This run uses the IHP SG13G2 PDK with a modified .lib file. The gates' delay, capacitance and power values were changed, so the results differ from those of the original IHP SG13G2. The other PDK files (.lef, .gds, wire RC) are unchanged.

--- config.mk ---
export PLATFORM = ihp-sg13g2
export DESIGN_NAME = memd_resp_flat
export DESIGN_NICKNAME = d
export VERILOG_FILES = /design/src/rtl/memd_resp_pkg.sv /design/src/rtl/memd_resp_if.sv /design/src/rtl/memd_resp_array.sv /design/src/rtl/memd_resp.sv /design/src/flat_wrapper.sv
export SDC_FILE = /design/constraint.sdc
export NUM_CORES = 2
export LEC_CHECK = 0
export ABC_AREA = 1
export BUFFER_PORTS_ARGS = -buffer_cell sg13g2_buf_2
export CAP_MARGIN = 20
export CORE_UTILIZATION = 59
export DETAILED_ROUTE_END_ITERATION = 6
export GPL_TIMING_DRIVEN = 0
export LIB_FILES = /design/modified/sg13g2_stdcell_typ_1p20V_25C.lib
export PLACE_DENSITY = 0.76
export SYNTH_ARGS = -nofsm -noshare
export SYNTH_HDL_FRONTEND = slang
export SYNTH_SLANG_ARGS = --single-unit
--- constraint.sdc ---
create_clock -name clk -period 2 [get_ports clk]
set_input_delay 0 -clock clk [delete_from_list [all_inputs] [get_ports clk]]
set_output_delay 0 -clock clk [all_outputs]
set_load 0.01 [all_outputs]
--- src/rtl/memd_resp_pkg.sv ---
// Shared types and constants for the memd_resp latency-programmable data-memory responder.
package memd_resp_pkg;

  // Default datapath sizes (core register width and data-memory word-address width).
  localparam int unsigned MEMD_REG_LEN  = 32;
  localparam int unsigned MEMD_SIZE_LOG = 6;

  // Width of the access-latency down-counter; bounds LATENCY to 1..15.
  localparam int unsigned MEMD_CNT_W = 4;

  // Request direction encodings on req_rdwt / resp_rdwt.
  localparam logic MEMD_RD = 1'b0;
  localparam logic MEMD_WT = 1'b1;

  // Responder FSM states.
  typedef enum logic [1:0] {
    MEMD_RESP_IDLE = 2'd0,
    MEMD_RESP_WAIT = 2'd1,
    MEMD_RESP_RESP = 2'd2
  } memd_resp_state_e;

endpackage

--- src/rtl/memd_resp_if.sv ---
// Request/response handshake bundle between a core (master) and the memd_resp responder (slave).
interface memd_resp_if
  import memd_resp_pkg::*;
#(
  parameter int unsigned ADDR_W = MEMD_SIZE_LOG,
  parameter int unsigned DATA_W = MEMD_REG_LEN
);

  logic              req_valid;
  logic              req_ready;
  logic              req_rdwt;
  logic [ADDR_W-1:0] req_addr;
  logic [DATA_W-1:0] req_data;
  logic              resp_valid;
  logic              resp_ready;
  logic              resp_rdwt;
  logic [DATA_W-1:0] resp_data;

  modport master (
    output req_valid, req_rdwt, req_addr, req_data, resp_ready,
    input  req_ready, resp_valid, resp_rdwt, resp_data
  );

  modport slave (
    input  req_valid, req_rdwt, req_addr, req_data, resp_ready,
    output req_ready, resp_valid, resp_rdwt, resp_data
  );

endinterface

--- src/rtl/memd_resp_array.sv ---
// Word-addressed storage for memd_resp: synchronous whole-array clear, one write port,
// one asynchronous read port so a read resolves in the same cycle it is addressed.
module memd_resp_array
  import memd_resp_pkg::*;
#(
  parameter int unsigned ADDR_W = MEMD_SIZE_LOG,
  parameter int unsigned DATA_W = MEMD_REG_LEN
) (
  input  logic              clk,
  input  logic              clr,
  input  logic              we,
  input  logic [ADDR_W-1:0] waddr,
  input  logic [DATA_W-1:0] wdata,
  input  logic [ADDR_W-1:0] raddr,
  output logic [DATA_W-1:0] rdata
);

  localparam int unsigned DEPTH = 2 ** ADDR_W;

  logic [DATA_W-1:0] mem_q [DEPTH];

  // Storage update: clear wins over a same-cycle write.
  always_ff @(posedge clk) begin
    if (clr) begin
      for (int unsigned i = 0; i < DEPTH; i++) begin
        mem_q[ADDR_W'(i)] <= '0;
      end
    end else if (we) begin
      mem_q[waddr] <= wdata;
    end
  end

  // Read port, combinational from the addressed word.
  always_comb begin
    rdata = mem_q[raddr];
  end

endmodule

--- src/rtl/memd_resp.sv ---
// Data-memory responder: accepts one request at a time, performs the array access
// exactly LATENCY cycles after acceptance and holds the response until consumed.
module memd_resp
  import memd_resp_pkg::*;
#(
  parameter int unsigned LATENCY = 3,
  parameter int unsigned ADDR_W  = MEMD_SIZE_LOG,
  parameter int unsigned DATA_W  = MEMD_REG_LEN
) (
  input logic        clk,
  input logic        rst,
  memd_resp_if.slave bus
);

  if (LATENCY < 1 || LATENCY > 15) begin : g_bad_latency
    $error("memd_resp: LATENCY=%0d is outside the supported range 1..15", LATENCY);
  end

  localparam logic [MEMD_CNT_W-1:0] CNT_LOAD = MEMD_CNT_W'(LATENCY - 1);
  localparam logic [MEMD_CNT_W-1:0] CNT_ONE  = MEMD_CNT_W'(1);

  memd_resp_state_e state_q, state_d;
  logic [MEMD_CNT_W-1:0] cnt_q, cnt_d;
  logic                  rdwt_q, rdwt_d;
  logic [ADDR_W-1:0]     addr_q, addr_d;
  logic [DATA_W-1:0]     data_q, data_d;
  logic                  resp_rdwt_q, resp_rdwt_d;
  logic [DATA_W-1:0]     resp_data_q, resp_data_d;

  logic                  acc_en;
  logic                  acc_rdwt;
  logic [ADDR_W-1:0]     acc_addr;
  logic [DATA_W-1:0]     acc_data;
  logic [DATA_W-1:0]     rd_data;
  logic                  arr_we;

  // Access operands: with LATENCY=1 the access happens on the accept edge itself,
  // so the live request fields are used in IDLE; otherwise the captured copies.
  always_comb begin
    if (state_q == MEMD_RESP_IDLE) begin
      acc_rdwt = bus.req_rdwt;
      acc_addr = bus.req_addr;
      acc_data = bus.req_data;
    end else begin
      acc_rdwt = rdwt_q;
      acc_addr = addr_q;
      acc_data = data_q;
    end
    arr_we = acc_en && (acc_rdwt == MEMD_WT);
  end

  memd_resp_array #(
    .ADDR_W (ADDR_W),
    .DATA_W (DATA_W)
  ) u_array (
    .clk   (clk),
    .clr   (rst),
    .we    (arr_we),
    .waddr (acc_addr),
    .wdata (acc_data),
    .raddr (acc_addr),
    .rdata (rd_data)
  );

  // Next-state, latency counter, request capture and response capture.
  always_comb begin
    state_d     = state_q;
    cnt_d       = cnt_q;
    rdwt_d      = rdwt_q;
    addr_d      = addr_q;
    data_d      = data_q;
    resp_rdwt_d = resp_rdwt_q;
    resp_data_d = resp_data_q;
    acc_en      = 1'b0;

    unique case (state_q)
      MEMD_RESP_IDLE: begin
        if (bus.req_valid) begin
          rdwt_d = bus.req_rdwt;
          addr_d = bus.req_addr;
          data_d = bus.req_data;
          cnt_d  = CNT_LOAD;
          if (LATENCY == 1) begin
            acc_en  = 1'b1;
            state_d = MEMD_RESP_RESP;
          end else begin
            state_d = MEMD_RESP_WAIT;
          end
        end
      end
      MEMD_RESP_WAIT: begin
        // The access fires on the edge where the counter reaches 0, which
        // places resp_valid exactly LATENCY cycles after the accept edge.
        cnt_d = cnt_q - 1'b1;
        if (cnt_q == CNT_ONE) begin
          acc_en  = 1'b1;
          state_d = MEMD_RESP_RESP;
        end
      end
      MEMD_RESP_RESP: begin
        if (bus.resp_ready) begin
          state_d = MEMD_RESP_IDLE;
        end
      end
      default: begin
        state_d = MEMD_RESP_IDLE;
      end
    endcase

    if (acc_en) begin
      resp_rdwt_d = acc_rdwt;
      resp_data_d = (acc_rdwt == MEMD_WT) ? '0 : rd_data;
    end
  end

  // State and datapath registers with synchronous reset.
  always_ff @(posedge clk) begin
    if (rst) begin
      state_q     <= MEMD_RESP_IDLE;
      cnt_q       <= '0;
      rdwt_q      <= MEMD_RD;
      addr_q      <= '0;
      data_q      <= '0;
      resp_rdwt_q <= 1'b0;
      resp_data_q <= '0;
    end else begin
      state_q     <= state_d;
      cnt_q       <= cnt_d;
      rdwt_q      <= rdwt_d;
      addr_q      <= addr_d;
      data_q      <= data_d;
      resp_rdwt_q <= resp_rdwt_d;
      resp_data_q <= resp_data_d;
    end
  end

  assign bus.req_ready  = (state_q == MEMD_RESP_IDLE);
  assign bus.resp_valid = (state_q == MEMD_RESP_RESP);
  assign bus.resp_rdwt  = resp_rdwt_q;
  assign bus.resp_data  = resp_data_q;

endmodule

--- src/flat_wrapper.sv ---
// flat-port wrapper written by rule: the top's interface ports become plain ports
module memd_resp_flat import memd_resp_pkg::*;
#(
  parameter int unsigned LATENCY = 3,
  parameter int unsigned ADDR_W  = MEMD_SIZE_LOG,
  parameter int unsigned DATA_W  = MEMD_REG_LEN
)
  (clk, rst, bus_req_valid, bus_req_rdwt, bus_req_addr, bus_req_data, bus_resp_ready, bus_req_ready, bus_resp_valid, bus_resp_rdwt, bus_resp_data);
  memd_resp_if #(.ADDR_W(ADDR_W), .DATA_W(DATA_W)) bus_i ();
  input logic clk;
  input logic rst;
  input wire logic [$bits(bus_i.req_valid)-1:0] bus_req_valid;
  input wire logic [$bits(bus_i.req_rdwt)-1:0] bus_req_rdwt;
  input wire logic [$bits(bus_i.req_addr)-1:0] bus_req_addr;
  input wire logic [$bits(bus_i.req_data)-1:0] bus_req_data;
  input wire logic [$bits(bus_i.resp_ready)-1:0] bus_resp_ready;
  output wire logic [$bits(bus_i.req_ready)-1:0] bus_req_ready;
  output wire logic [$bits(bus_i.resp_valid)-1:0] bus_resp_valid;
  output wire logic [$bits(bus_i.resp_rdwt)-1:0] bus_resp_rdwt;
  output wire logic [$bits(bus_i.resp_data)-1:0] bus_resp_data;
  assign bus_i.req_valid = bus_req_valid;
  assign bus_i.req_rdwt = bus_req_rdwt;
  assign bus_i.req_addr = bus_req_addr;
  assign bus_i.req_data = bus_req_data;
  assign bus_i.resp_ready = bus_resp_ready;
  assign bus_req_ready = bus_i.req_ready;
  assign bus_resp_valid = bus_i.resp_valid;
  assign bus_resp_rdwt = bus_i.resp_rdwt;
  assign bus_resp_data = bus_i.resp_data;
  memd_resp #(.LATENCY(LATENCY), .ADDR_W(ADDR_W), .DATA_W(DATA_W)) u_core (.clk(clk), .rst(rst), .bus(bus_i));
endmodule
--- ihp-sg13g2_excerpts/config.mk ---
# From ihp-sg13g2/config.mk (excerpt)
# The design's config.mk overrides what is set with ?=.
export DONT_USE_CELLS += \
sg13g2_lgcp_1 \
sg13g2_sighold \
sg13g2_slgcp_1 \
sg13g2_dfrbp_2
export CORE_MARGIN ?= 17.5
export PLACE_DENSITY ?= 0.65
export MIN_ROUTING_LAYER    ?= Metal2
export MAX_ROUTING_LAYER    ?= Metal5
--- ihp-sg13g2_excerpts/tech.lef ---
# From ihp-sg13g2/lef/sg13g2_tech.lef (excerpt)
LAYER Metal1
  TYPE ROUTING ;
  DIRECTION HORIZONTAL ;
  PITCH 0.42 ;
  WIDTH 0.16 ;
END Metal1
LAYER Metal2
  TYPE ROUTING ;
  DIRECTION VERTICAL ;
  PITCH 0.48 ;
  WIDTH 0.20 ;
END Metal2
LAYER Metal3
  TYPE ROUTING ;
  DIRECTION HORIZONTAL ;
  PITCH 0.42 ;
  WIDTH 0.20 ;
END Metal3
LAYER Metal4
  TYPE ROUTING ;
  DIRECTION VERTICAL ;
  PITCH 0.48 ;
  WIDTH 0.20 ;
END Metal4
LAYER Metal5
  TYPE ROUTING ;
  DIRECTION HORIZONTAL ;
  PITCH 0.42 ;
  WIDTH 0.20 ;
END Metal5
# From ihp-sg13g2/lef/sg13g2_stdcell.lef (excerpt)
SITE CoreSite
  CLASS CORE ;
  SIZE 0.48 BY 3.78 ;
END CoreSite
--- ihp-sg13g2_excerpts/setRC.tcl ---
# From ihp-sg13g2/setRC.tcl (excerpt)
# kohm/um and pF/um, for estimates until the routed wires are extracted.
set_layer_rc -layer Metal2 -resistance 2.53519E-03 -capacitance 1.69121E-04
set_layer_rc -layer Metal3 -resistance 1.54329E-03 -capacitance 1.82832E-04
set_layer_rc -layer Metal4 -resistance 6.31424E-04 -capacitance 1.66454E-04
set_layer_rc -layer Metal5 -resistance 6.84051E-04 -capacitance 8.57431E-05
set_wire_rc -signal -resistance 2.07259E-03 -capacitance 1.73072E-04
set_wire_rc -clock -resistance 2.48603E-03 -capacitance 1.44812E-04
--- ihp-sg13g2_excerpts/modified/cells.lib ---
/* Modified .lib (not the original IHP SG13G2 values) */
/* Excerpt of the modified library that the flow read. Cells: for some kinds of gate, the type with
   the most instances after synthesis. Some cells of the worst setup path after synthesis are
   included. Some of that path's arcs have their delay table, with only the index points near the
   path's slews and loads. Where several tables fit an arc's edges, the slowest sets its delay;
   tables that set no delay on this path are left out. Further tables are examples, with their first
   few index points only. Other cells, attributes and tables are omitted. */
/* /design/modified/sg13g2_stdcell_typ_1p20V_25C.lib (modified) */
library (sg13g2_stdcell_typ_1p20V_25C) {
  delay_model : table_lookup;
  capacitive_load_unit (1,pf);
  leakage_power_unit : "1pW";
  time_unit : "1ns";
  voltage_unit : "1V";
  input_threshold_pct_fall : 50;
  input_threshold_pct_rise : 50;
  nom_voltage : 1.2;
  output_threshold_pct_fall : 50;
  output_threshold_pct_rise : 50;
  slew_lower_threshold_pct_fall : 20;
  slew_lower_threshold_pct_rise : 20;
  slew_upper_threshold_pct_fall : 80;
  slew_upper_threshold_pct_rise : 80;
  power_lut_template (POWER_7x7ds1) {
    variable_1 : input_transition_time;
    variable_2 : total_output_net_capacitance;
  }
  lu_table_template (TIMING_DELAY_7x7ds1) {
    variable_1 : input_net_transition;
    variable_2 : total_output_net_capacitance;
  }
  power_lut_template (passive_POWER_7x1ds1) {
    variable_1 : input_transition_time;
  }
  cell (sg13g2_a22oi_1) {
    area : 10.8486;
    cell_leakage_power : 194.411;
    pin (Y) {
      direction : "output";
      function : "!((A1*A2)+(B1*B2))";
      max_capacitance : 0.3;
      timing () {
        related_pin : "B2";
        timing_sense : negative_unate;
        timing_type : combinational;
        when : "(A1 * !A2)";
        cell_rise (TIMING_DELAY_7x7ds1) {
          index_1 ("0.0186, 0.0966, 0.174");
          index_2 ("0.001, 0.0234");
          values ( \
            "0.0366576, 0.135969", \
            "0.0575387, 0.16249", \
            "0.0708001, 0.187777" \
          );
        }
      }
      internal_power () {
        related_pin : "B2";
        rise_power (POWER_7x7ds1) {
          index_1 ("0.0186, 0.0966, 0.174");
          index_2 ("0.001, 0.0234, 0.039");
          values ( \
            "0.00340853, 0.00373039, 0.00371486", \
            "0.00305973, 0.00343255, 0.00351213", \
            "0.00312876, 0.00340698, 0.00339574" \
          );
        }
      }
    }
    pin (A1) {
      direction : "input";
      capacitance : 0.00288636;
    }
    pin (A2) {
      direction : "input";
      capacitance : 0.00287899;
    }
    pin (B1) {
      direction : "input";
      capacitance : 0.00282522;
    }
    pin (B2) {
      direction : "input";
      capacitance : 0.00280431;
    }
  }
  cell (sg13g2_and2_1) {
    area : 9.072;
    cell_leakage_power : 159.628;
    pin (X) {
      direction : "output";
      function : "(A*B)";
      max_capacitance : 0.3;
      timing () {
        related_pin : "A";
        timing_sense : positive_unate;
        timing_type : combinational;
        cell_rise (TIMING_DELAY_7x7ds1) {
          index_1 ("0.0186, 0.0966");
          index_2 ("0.001, 0.0234");
          values ( \
            "0.0669605, 0.136433", \
            "0.0994721, 0.169927" \
          );
        }
      }
    }
    pin (A) {
      direction : "input";
      capacitance : 0.00223745;
    }
    pin (B) {
      direction : "input";
      capacitance : 0.00223179;
    }
  }
  cell (sg13g2_buf_4) {
    area : 14.5152;
    pin (X) {
      direction : "output";
      function : "A";
      max_capacitance : 1.2;
      timing () {
        related_pin : "A";
        timing_sense : positive_unate;
        timing_type : combinational;
        cell_fall (TIMING_DELAY_7x7ds1) {
          index_1 ("0.0186, 0.0966, 0.174");
          index_2 ("0.001, 0.0936");
          values ( \
            "0.0468334, 0.0949845", \
            "0.0748838, 0.123791", \
            "0.0933937, 0.143866" \
          );
        }
      }
    }
    pin (A) {
      direction : "input";
      capacitance : 0.00407237;
    }
  }
  cell (sg13g2_buf_8) {
    area : 23.5872;
    cell_leakage_power : 803.52;
    pin (X) {
      direction : "output";
      function : "A";
      max_capacitance : 2.4;
      timing () {
        related_pin : "A";
        timing_sense : positive_unate;
        timing_type : combinational;
        cell_rise (TIMING_DELAY_7x7ds1) {
          index_1 ("0.0186, 0.0966");
          index_2 ("0.001, 0.1872, 0.312");
          values ( \
            "0.0419028, 0.0965332, 0.129434", \
            "0.0702589, 0.125771, 0.15856" \
          );
        }
      }
    }
    pin (A) {
      direction : "input";
      capacitance : 0.00942236;
    }
  }
  cell (sg13g2_dfrbpq_1) {
    area : 48.9888;
    cell_leakage_power : 704.512;
    pin (Q) {
      direction : "output";
      function : "IQ";
      max_capacitance : 0.3;
      timing () {
        related_pin : "CLK";
        timing_sense : non_unate;
        timing_type : rising_edge;
        cell_fall (TIMING_DELAY_7x7ds1) {
          index_1 ("0.0186, 0.0966, 0.174");
          index_2 ("0.001, 0.0234, 0.039");
          values ( \
            "0.115714, 0.156838, 0.182798", \
            "0.143921, 0.18514, 0.211202", \
            "0.162883, 0.20408, 0.230114" \
          );
        }
      }
    }
    pin (CLK) {
      direction : "input";
      capacitance : 0.00304665;
      internal_power () {
        rise_power (passive_POWER_7x1ds1) {
          index_1 ("0.0186, 0.0966");
          values ( \
            "0.0208785, 0.0201483" \
          );
        }
      }
    }
    pin (D) {
      direction : "input";
      capacitance : 0.00156158;
    }
    pin (RESET_B) {
      direction : "input";
      capacitance : 0.00559533;
    }
    ff (IQ,IQN) {
      clear : "RESET_B'";
      clocked_on : "CLK";
      next_state : "D";
    }
  }
  cell (sg13g2_inv_1) {
    area : 5.4432;
    cell_leakage_power : 129.787;
    pin (Y) {
      direction : "output";
      function : "!(A)";
      max_capacitance : 0.3;
      internal_power () {
        related_pin : "A";
        rise_power (POWER_7x7ds1) {
          index_1 ("0.0186, 0.0966");
          index_2 ("0.001, 0.0234, 0.039");
          values ( \
            "0.00167021, 0.00214778, 0.00214122", \
            "0.00166971, 0.00188194, 0.00196626" \
          );
        }
      }
    }
    pin (A) {
      direction : "input";
      capacitance : 0.0028101;
    }
  }
  cell (sg13g2_inv_4) {
    area : 10.8864;
    pin (Y) {
      direction : "output";
      function : "!(A)";
      max_capacitance : 1.2;
      timing () {
        related_pin : "A";
        timing_sense : negative_unate;
        timing_type : combinational;
        cell_rise (TIMING_DELAY_7x7ds1) {
          index_1 ("0.0186, 0.0966");
          index_2 ("0.001, 0.0936, 0.156");
          values ( \
            "0.0158745, 0.0801891, 0.121425", \
            "0.0295127, 0.120483, 0.163315" \
          );
        }
      }
    }
    pin (A) {
      direction : "input";
      capacitance : 0.0109967;
    }
  }
  cell (sg13g2_mux2_1) {
    area : 18.144;
    cell_leakage_power : 238.949;
    pin (X) {
      direction : "output";
      function : "(!S*A0)+(S*A1)";
      max_capacitance : 0.3;
      timing () {
        related_pin : "A0";
        timing_sense : positive_unate;
        timing_type : combinational;
        cell_rise (TIMING_DELAY_7x7ds1) {
          index_1 ("0.0186, 0.0966");
          index_2 ("0.001, 0.0234");
          values ( \
            "0.0676534, 0.128128", \
            "0.0980647, 0.158824" \
          );
        }
      }
    }
    pin (A0) {
      direction : "input";
      capacitance : 0.0035591;
    }
    pin (A1) {
      direction : "input";
      capacitance : 0.0036923;
    }
    pin (S) {
      direction : "input";
      capacitance : 0.0064644;
    }
  }
  cell (sg13g2_nand2_1) {
    area : 7.2576;
    cell_leakage_power : 135.68;
    pin (Y) {
      direction : "output";
      function : "!(A*B)";
      max_capacitance : 0.3;
    }
    pin (A) {
      direction : "input";
      capacitance : 0.00251076;
    }
    pin (B) {
      direction : "input";
      capacitance : 0.00259096;
    }
  }
  cell (sg13g2_nand2b_2) {
    area : 14.5152;
    pin (Y) {
      direction : "output";
      function : "!(!A_N*B)";
      max_capacitance : 0.6;
      timing () {
        related_pin : "A_N";
        timing_sense : positive_unate;
        timing_type : combinational;
        cell_fall (TIMING_DELAY_7x7ds1) {
          index_1 ("0.0186, 0.0966");
          index_2 ("0.001, 0.0468");
          values ( \
            "0.104425, 0.233409", \
            "0.15176, 0.281022" \
          );
        }
      }
    }
    pin (A_N) {
      direction : "input";
      capacitance : 0.00191372;
    }
    pin (B) {
      direction : "input";
      capacitance : 0.00488562;
    }
  }
  cell (sg13g2_nor2_2) {
    area : 10.8864;
    pin (Y) {
      direction : "output";
      function : "!(A+B)";
      max_capacitance : 0.3;
      timing () {
        related_pin : "A";
        timing_sense : negative_unate;
        timing_type : combinational;
        cell_rise (TIMING_DELAY_7x7ds1) {
          index_1 ("0.0186, 0.0966");
          index_2 ("0.001, 0.0234, 0.039");
          values ( \
            "0.0338794, 0.0913346, 0.130342", \
            "0.0539462, 0.117732, 0.157424" \
          );
        }
      }
    }
    pin (A) {
      direction : "input";
      capacitance : 0.00649972;
    }
    pin (B) {
      direction : "input";
      capacitance : 0.00627684;
    }
  }
  cell (sg13g2_nor3_1) {
    area : 9.072;
    cell_leakage_power : 102.691;
    pin (Y) {
      direction : "output";
      function : "!(A+B+C)";
      max_capacitance : 0.3;
    }
    pin (A) {
      direction : "input";
      capacitance : 0.0033723;
    }
    pin (B) {
      direction : "input";
      capacitance : 0.00338493;
    }
    pin (C) {
      direction : "input";
      capacitance : 0.00324661;
    }
  }
  cell (sg13g2_or2_1) {
    area : 9.072;
    cell_leakage_power : 139.023;
    pin (X) {
      direction : "output";
      function : "(A+B)";
      max_capacitance : 0.3;
      timing () {
        related_pin : "A";
        timing_sense : positive_unate;
        timing_type : combinational;
        cell_rise (TIMING_DELAY_7x7ds1) {
          index_1 ("0.0186, 0.0966");
          index_2 ("0.001, 0.0234");
          values ( \
            "0.042275, 0.0917557", \
            "0.0701478, 0.120021" \
          );
        }
      }
    }
    pin (A) {
      direction : "input";
      capacitance : 0.0021725;
    }
    pin (B) {
      direction : "input";
      capacitance : 0.00202147;
    }
  }
  cell (sg13g2_tiehi) {
    area : 7.2576;
    cell_leakage_power : 110.326;
    pin (L_HI) {
      direction : "output";
      function : "1";
    }
  }
}
(results with the modified .lib)
Cells and area after synthesis, for the excerpt's cell types
{"lib_cell": "inv_1", "count": 3253, "total_area_um2": 17706.7}
{"lib_cell": "dfrbpq_1", "count": 2126, "total_area_um2": 104150.2}
{"lib_cell": "a22oi_1", "count": 2048, "total_area_um2": 22217.9}
{"lib_cell": "nand2_1", "count": 1244, "total_area_um2": 9028.5}
{"lib_cell": "nor3_1", "count": 1193, "total_area_um2": 10822.9}
{"lib_cell": "or2_1", "count": 480, "total_area_um2": 4354.6}
{"lib_cell": "buf_8", "count": 358, "total_area_um2": 8444.2}
{"lib_cell": "buf_4", "count": 336, "total_area_um2": 4877.1}
{"lib_cell": "nor2_2", "count": 113, "total_area_um2": 1230.2}
{"lib_cell": "mux2_1", "count": 32, "total_area_um2": 580.6}
{"lib_cell": "nand2b_2", "count": 5, "total_area_um2": 72.6}
{"lib_cell": "inv_4", "count": 3, "total_area_um2": 32.7}
{"lib_cell": "and2_1", "count": 1, "total_area_um2": 9.1}
{"lib_cell": "tiehi", "count": 1, "total_area_um2": 7.3}
{"lib_cell": "other types (14)", "count": 1931, "total_area_um2": 18080.5}
{"lib_cell": "all cells", "count": 13124, "total_area_um2": 201614.9}

Slew, load and delay along the worst setup path after synthesis
OpenSTA, ideal clock, no wires.
{"block": "synth_launch", "path_type": "register to register", "launch_clk_at_ns": 0.0000}
{"lib_cell": "dfrbpq_1", "pins": "CLK -> Q", "edges": "rise -> fall", "in_slew_ns": 0.0000, "load_pF": 0.0093, "cell_delay_ns": 0.1242, "t_out_ns": 0.1242}
{"lib_cell": "buf_8", "pins": "A -> X", "edges": "fall -> fall", "in_slew_ns": 0.0286, "load_pF": 0.0253, "cell_delay_ns": 0.0573, "t_out_ns": 0.1814}
{"lib_cell": "nor2_2", "pins": "A -> Y", "edges": "fall -> rise", "in_slew_ns": 0.0190, "load_pF": 0.0096, "cell_delay_ns": 0.0560, "t_out_ns": 0.2375}
{"lib_cell": "buf_8", "pins": "A -> X", "edges": "rise -> rise", "in_slew_ns": 0.0490, "load_pF": 0.0325, "cell_delay_ns": 0.0623, "t_out_ns": 0.2997}
{"lib_cell": "buf_16", "pins": "A -> X", "edges": "rise -> rise", "in_slew_ns": 0.0232, "load_pF": 0.0644, "cell_delay_ns": 0.0530, "t_out_ns": 0.3528}
{"lib_cell": "buf_16", "pins": "A -> X", "edges": "rise -> rise", "in_slew_ns": 0.0225, "load_pF": 0.0403, "cell_delay_ns": 0.0492, "t_out_ns": 0.4020}
{"lib_cell": "a21oi_1", "pins": "A2 -> Y", "edges": "rise -> fall", "in_slew_ns": 0.0181, "load_pF": 0.0028, "cell_delay_ns": 0.0385, "t_out_ns": 0.4405}
{"lib_cell": "buf_2", "pins": "A -> X", "edges": "fall -> fall", "in_slew_ns": 0.0279, "load_pF": 0.0230, "cell_delay_ns": 0.0713, "t_out_ns": 0.5118}
{"lib_cell": "inv_4", "pins": "A -> Y", "edges": "fall -> rise", "in_slew_ns": 0.0359, "load_pF": 0.0207, "cell_delay_ns": 0.0338, "t_out_ns": 0.5456}
{"lib_cell": "nand2_2", "pins": "B -> Y", "edges": "rise -> fall", "in_slew_ns": 0.0300, "load_pF": 0.0093, "cell_delay_ns": 0.0686, "t_out_ns": 0.6142}
{"lib_cell": "buf_8", "pins": "A -> X", "edges": "fall -> fall", "in_slew_ns": 0.0567, "load_pF": 0.0414, "cell_delay_ns": 0.0716, "t_out_ns": 0.6859}
{"lib_cell": "nand2b_2", "pins": "A_N -> Y", "edges": "fall -> fall", "in_slew_ns": 0.0241, "load_pF": 0.0039, "cell_delay_ns": 0.1159, "t_out_ns": 0.8018}
{"lib_cell": "buf_4", "pins": "A -> X", "edges": "fall -> fall", "in_slew_ns": 0.0354, "load_pF": 0.0244, "cell_delay_ns": 0.0651, "t_out_ns": 0.8669}
{"lib_cell": "nor2_2", "pins": "B -> Y", "edges": "fall -> rise", "in_slew_ns": 0.0255, "load_pF": 0.0096, "cell_delay_ns": 0.0511, "t_out_ns": 0.9180}
{"lib_cell": "buf_8", "pins": "A -> X", "edges": "rise -> rise", "in_slew_ns": 0.0522, "load_pF": 0.0206, "cell_delay_ns": 0.0599, "t_out_ns": 0.9779}
{"lib_cell": "nor2_1", "pins": "B -> Y", "edges": "rise -> fall", "in_slew_ns": 0.0190, "load_pF": 0.0093, "cell_delay_ns": 0.0354, "t_out_ns": 1.0134}
{"lib_cell": "buf_8", "pins": "A -> X", "edges": "fall -> fall", "in_slew_ns": 0.0435, "load_pF": 0.0608, "cell_delay_ns": 0.0721, "t_out_ns": 1.0854}
{"lib_cell": "buf_16", "pins": "A -> X", "edges": "fall -> fall", "in_slew_ns": 0.0290, "load_pF": 0.0274, "cell_delay_ns": 0.0546, "t_out_ns": 1.1400}
{"lib_cell": "a22oi_1", "pins": "B2 -> Y", "edges": "fall -> rise", "in_slew_ns": 0.0161, "load_pF": 0.0029, "cell_delay_ns": 0.0442, "t_out_ns": 1.1843}
{"lib_cell": "inv_1", "pins": "A -> Y", "edges": "rise -> fall", "in_slew_ns": 0.0490, "load_pF": 0.0016, "cell_delay_ns": 0.0277, "t_out_ns": 1.2120}
{"block": "synth_path_end", "t_arrival_ns": 1.2120, "t_required_ns": 1.9126, "path_slack_ns": 0.7006}

(results with the modified .lib)
==> qor.yml <==
status: "finished with violations"
violations: "max-fanout violations, negative setup slack"
synthesis.area_sq_um: 201700
finClkSkew_ns: 0.02355
leakage_uw: 12.09
hold_violations: 0
die_y_um: 619.7
clock_latency_ns: 0.36
metal2Wirelength_mm: 281.4
min_period_over_period_pct: 104.1
grt_pass1_vias: 103200
viasPerCell: 7.158
crit_top_cell: "nor2_2"
gr-total-overflow: 0
crit_fanout: 9
r2r-end: "u_core.bus.resp_data[12]"
netlist.area_leader.share_pct: 51.66
cts.sinks: 2126
worst-setup-path-type: "in -> reg"
worst_pin_slew_ns: 0.5010
clkPwrFrac_pct: 33.4
rsz0062_at_grt: "yes"
yosys.area.top_type: "dfrbpq_1"
remaining_drc_errors: 0
reg2reg_from: "u_core.state_q[1]"
drv_cap: 0
yosys_warnings: 1
grt_usage_pct: 30.43
initial_core_util_pct: 59.31
routedWlPerCell_um: 55.87
drive_gt1_share_pct: 14.98
regArea_sq_um: 104200
slew_headroom_pct: 80.02
clk_pin_slew_ns: 0.02
crit_path_end_kind: "flip-flop"
rows: 154
slowest_delay_ns: 0.28
startpoint: "bus_req_addr[2]"
wirelength_mm: 946.3
grt_max_degree: 17
synth_cell_type_count: 28
ys_ff_latch: 2126
slowest_stage: "dlygate4sd3_1"
drv_fanout: 13
antenna_left: 0
place_congestion: 0.7029
ios: 78
p_switching_uw: 28260
slew_violations: 0
wl_metal3_mm: 372.5
dp_hpwl_mm: 750.1
place_area_sq_um: 225100
drtPass1Iterations: 6
synth_area_leaders: "dfrbpq_1 52%, a22oi_1 11%, inv_1 8.8%, nor3_1 5.4%, nand2_1 4.5%"
path_cells: "dlygate4sd3_1, buf_2, dlygate4sd3_1, inv_1, nor3_2, nor2_2, nand2_2, buf_8, nor2_2, buf_4, buf_4, buf_2, nand2_1, nand2_1, nor2_1, a21oi_1, or2_1, nor2_2, a21oi_2, nor2b_1, nor2b_1"
cts_tree: "done"
internal_power_uw: 165100
hp-class: "in -> reg"
cts_root_buf: "buf_16"
cp.arrival_ns: 2.34
via_count: 121200
cts_buffers: 347
crit_path_start_kind: "input port"
grt_pass1_wl_mm: 1193
crit_end: "u_core.bus.resp_data[12]"
clock_path_buffers: 4
combPwrFrac_pct: 10.1
syn2layout_area_growth_pct: 24.49
multi_input_area_sq_um: 61700
h-tree-depth: 6
synth_seq_area_share_pct: 51.66
p_seq_share_pct: 56.6
coreArea_sq_um: 340100
p_sw_share_pct: 14.62
setup_violations: 9
min_period_ns: 2.082
synth_cells: 13120
antenna_found_initial: 49
numPortBuffers: 76
max_freq_mhz: 480.3
nNetsFinal: 16890
design_area_sq_um: 251100
fill_cells: 14910
rrSetupSlack_ns: -0.05
ir_worst_vdd_uv: 59140
die_x_um: 619.7
power_uw: 193400
worstRegToRegCells: 20
taps: 0
postSynthAreaPerCell_sq_um: 15.37
setup_ws_ns: -0.08219
cp.required_ns: 2.26
dr_wl_metal4_mm: 222.8
dieArea_sq_um: 384000
drt_iter0_drc: 22800
cellPowerDensity_nw_per_um2: 770.1
-- power groups by stage --
stage | sequential, uW | clock [uW] | combinational (uW)
2_1_floorplan | 110000 | 0 | 6320
3_3_place_gp | 110000 | 0 | 12900
3_5_place_dp | 110000 | 0 | 15600
4_1_cts | 109000 | 63400 | 17300
5_1_grt | 109000 | 65000 | 18600
6_report | 109000 | 64500 | 19500
-- worst min path at each step --
stage                    start               end  slack [ns]  cells after the start
2_1_floorplan  bus_req_addr[0]  u_core.addr_q[0]         0.1                      2
3_5_place_dp   bus_req_data[9]  u_core.data_q[9]        0.16                      3
5_1_grt        bus_req_addr[1]  u_core.addr_q[1]        0.01                      6
6_report       bus_req_addr[1]  u_core.addr_q[1]        0.16                      6
4_1_cts        bus_req_addr[1]  u_core.addr_q[1]       0.007                      6
3_3_place_gp   bus_req_addr[3]  u_core.addr_q[3]        0.15                      3
-- repair_timing --
action	CTS	global route
endpoints found under the setup margin	2054	982
hold buffers	89	0
pin swaps	134	123
setup buffers	57	28
endpoints found under the hold margin	117	0
gates resized for setup	984	346
-- cell type report --
class | instances | share of cell area, %
Tie cell | 2126 | 6.145
Inverter | 3261 | 7.092
Antenna cell | 64 | 0.1387
Sequential cell | 2126 | 41.48
Clock inverter | 1 | 0.002891
Buffer | 1230 | 8.083
Timing Repair Buffer | 1248 | 5.674
Multi-Input combinational cell | 6503 | 24.57
Clock buffer | 377 | 6.811
-- synth_stat cells --
| cell | instances |
|---|---|
| nand2_1 | 1244 |
| buf_1 | 247 |
| buf_4 | 336 |
| inv_8 | 1 |
| nor3_1 | 1193 |
| nor2_1 | 625 |
| nor2b_2 | 17 |
| inv_1 | 3253 |
| nor3_2 | 1 |
| dfrbpq_1 | 2126 |
| nor4_1 | 2 |
| buf_8 | 358 |
| inv_4 | 3 |
| nor2b_1 | 343 |
| a21oi_1 | 356 |
| nand2_2 | 26 |
| mux2_1 | 32 |
| buf_2 | 239 |
| nor4_2 | 1 |
| a22oi_1 | 2048 |
| a21oi_2 | 16 |
| inv_2 | 4 |
| or2_1 | 480 |
| and2_1 | 1 |
| buf_16 | 53 |
| tiehi | 1 |
| nand2b_2 | 5 |
| nor2_2 | 113 |
-- through the flow --
stage           TNS, ns  cells  setup slack (ns)  hold slack, ns  utilization [%]
6_report        -0.2541  16940          -0.08219          0.1637            73.84
5_1_grt         -0.1974  16910          -0.06353         0.01489            73.79
4_1_cts         -0.3070  16850          -0.07380        0.007032            73.09
3_5_place_dp   -1072.98  16330            -1.483          0.1556            66.21
3_3_place_gp     -5.744  15330           -0.4238          0.1517            64.05
2_1_floorplan         0  15250            0.7006         0.09747                -
-- flip-flops by register name, summed over array words and instances (netlist names) --
signal,count
u_core.u_array.mem_q,2048
u_core.bus.resp_data,32
u_core.data_q,32
u_core.addr_q,6
u_core.cnt_q,4
u_core.state_q,2
u_core.bus.resp_rdwt,1
u_core.rdwt_q,1
-- worst max-delay path, delay by kind of cell --
kind	cells	cell delay, ns
simple gates	11	0.75
buf+inv	8	1.27
compound gates	2	0.31
-- per-layer routing --
metal	track usage, %	share of wire (%)	vias up
Metal1	-	-	48640
Metal3	47.16	39	14570
Metal2	55.83	30	54170
Metal5	4.487	7.3	-
Metal4	15.89	24	3859
-- cell usage in the layout (no fill, tap or decap) --
master and n:
a21oi_1 190, a21oi_2 182, a22oi_1 2048, and2_1 1, antennanp 64, buf_1 801
buf_16 478, buf_2 538, buf_4 504, buf_8 445, dfrbpq_1 2124, dfrbpq_2 2
dlygate4sd3_1 89, inv_1 3252, inv_2 3, inv_4 5, inv_8 2, mux2_1 32
nand2_1 1168, nand2_2 102, nand2b_2 5, nor2_1 576, nor2_2 162, nor2b_1 301
nor2b_2 59, nor3_1 1183, nor3_2 11, nor4_1 2, nor4_2 1, or2_1 452
or2_2 28, tiehi 2126
-- cells by family (layout without fill, tap and decap cells) --
| group | Yosys count | count (layout) | share of synthesized area [%] |
|---|---|---|---|
| buffers and inverters | 4494 | 6117 | 18.59 |
| AND/OR/NAND/NOR | 4051 | 4051 | 16.73 |
| AO/OA/AOI/OAI | 2420 | 2420 | 12.74 |
| flip-flops | 2126 | 2126 | 51.66 |
| multiplexers | 32 | 32 | 0.2880 |
| other | 1 | 2190 | 0.003600 |
Note: power is estimated with default switching activity, not from simulation.
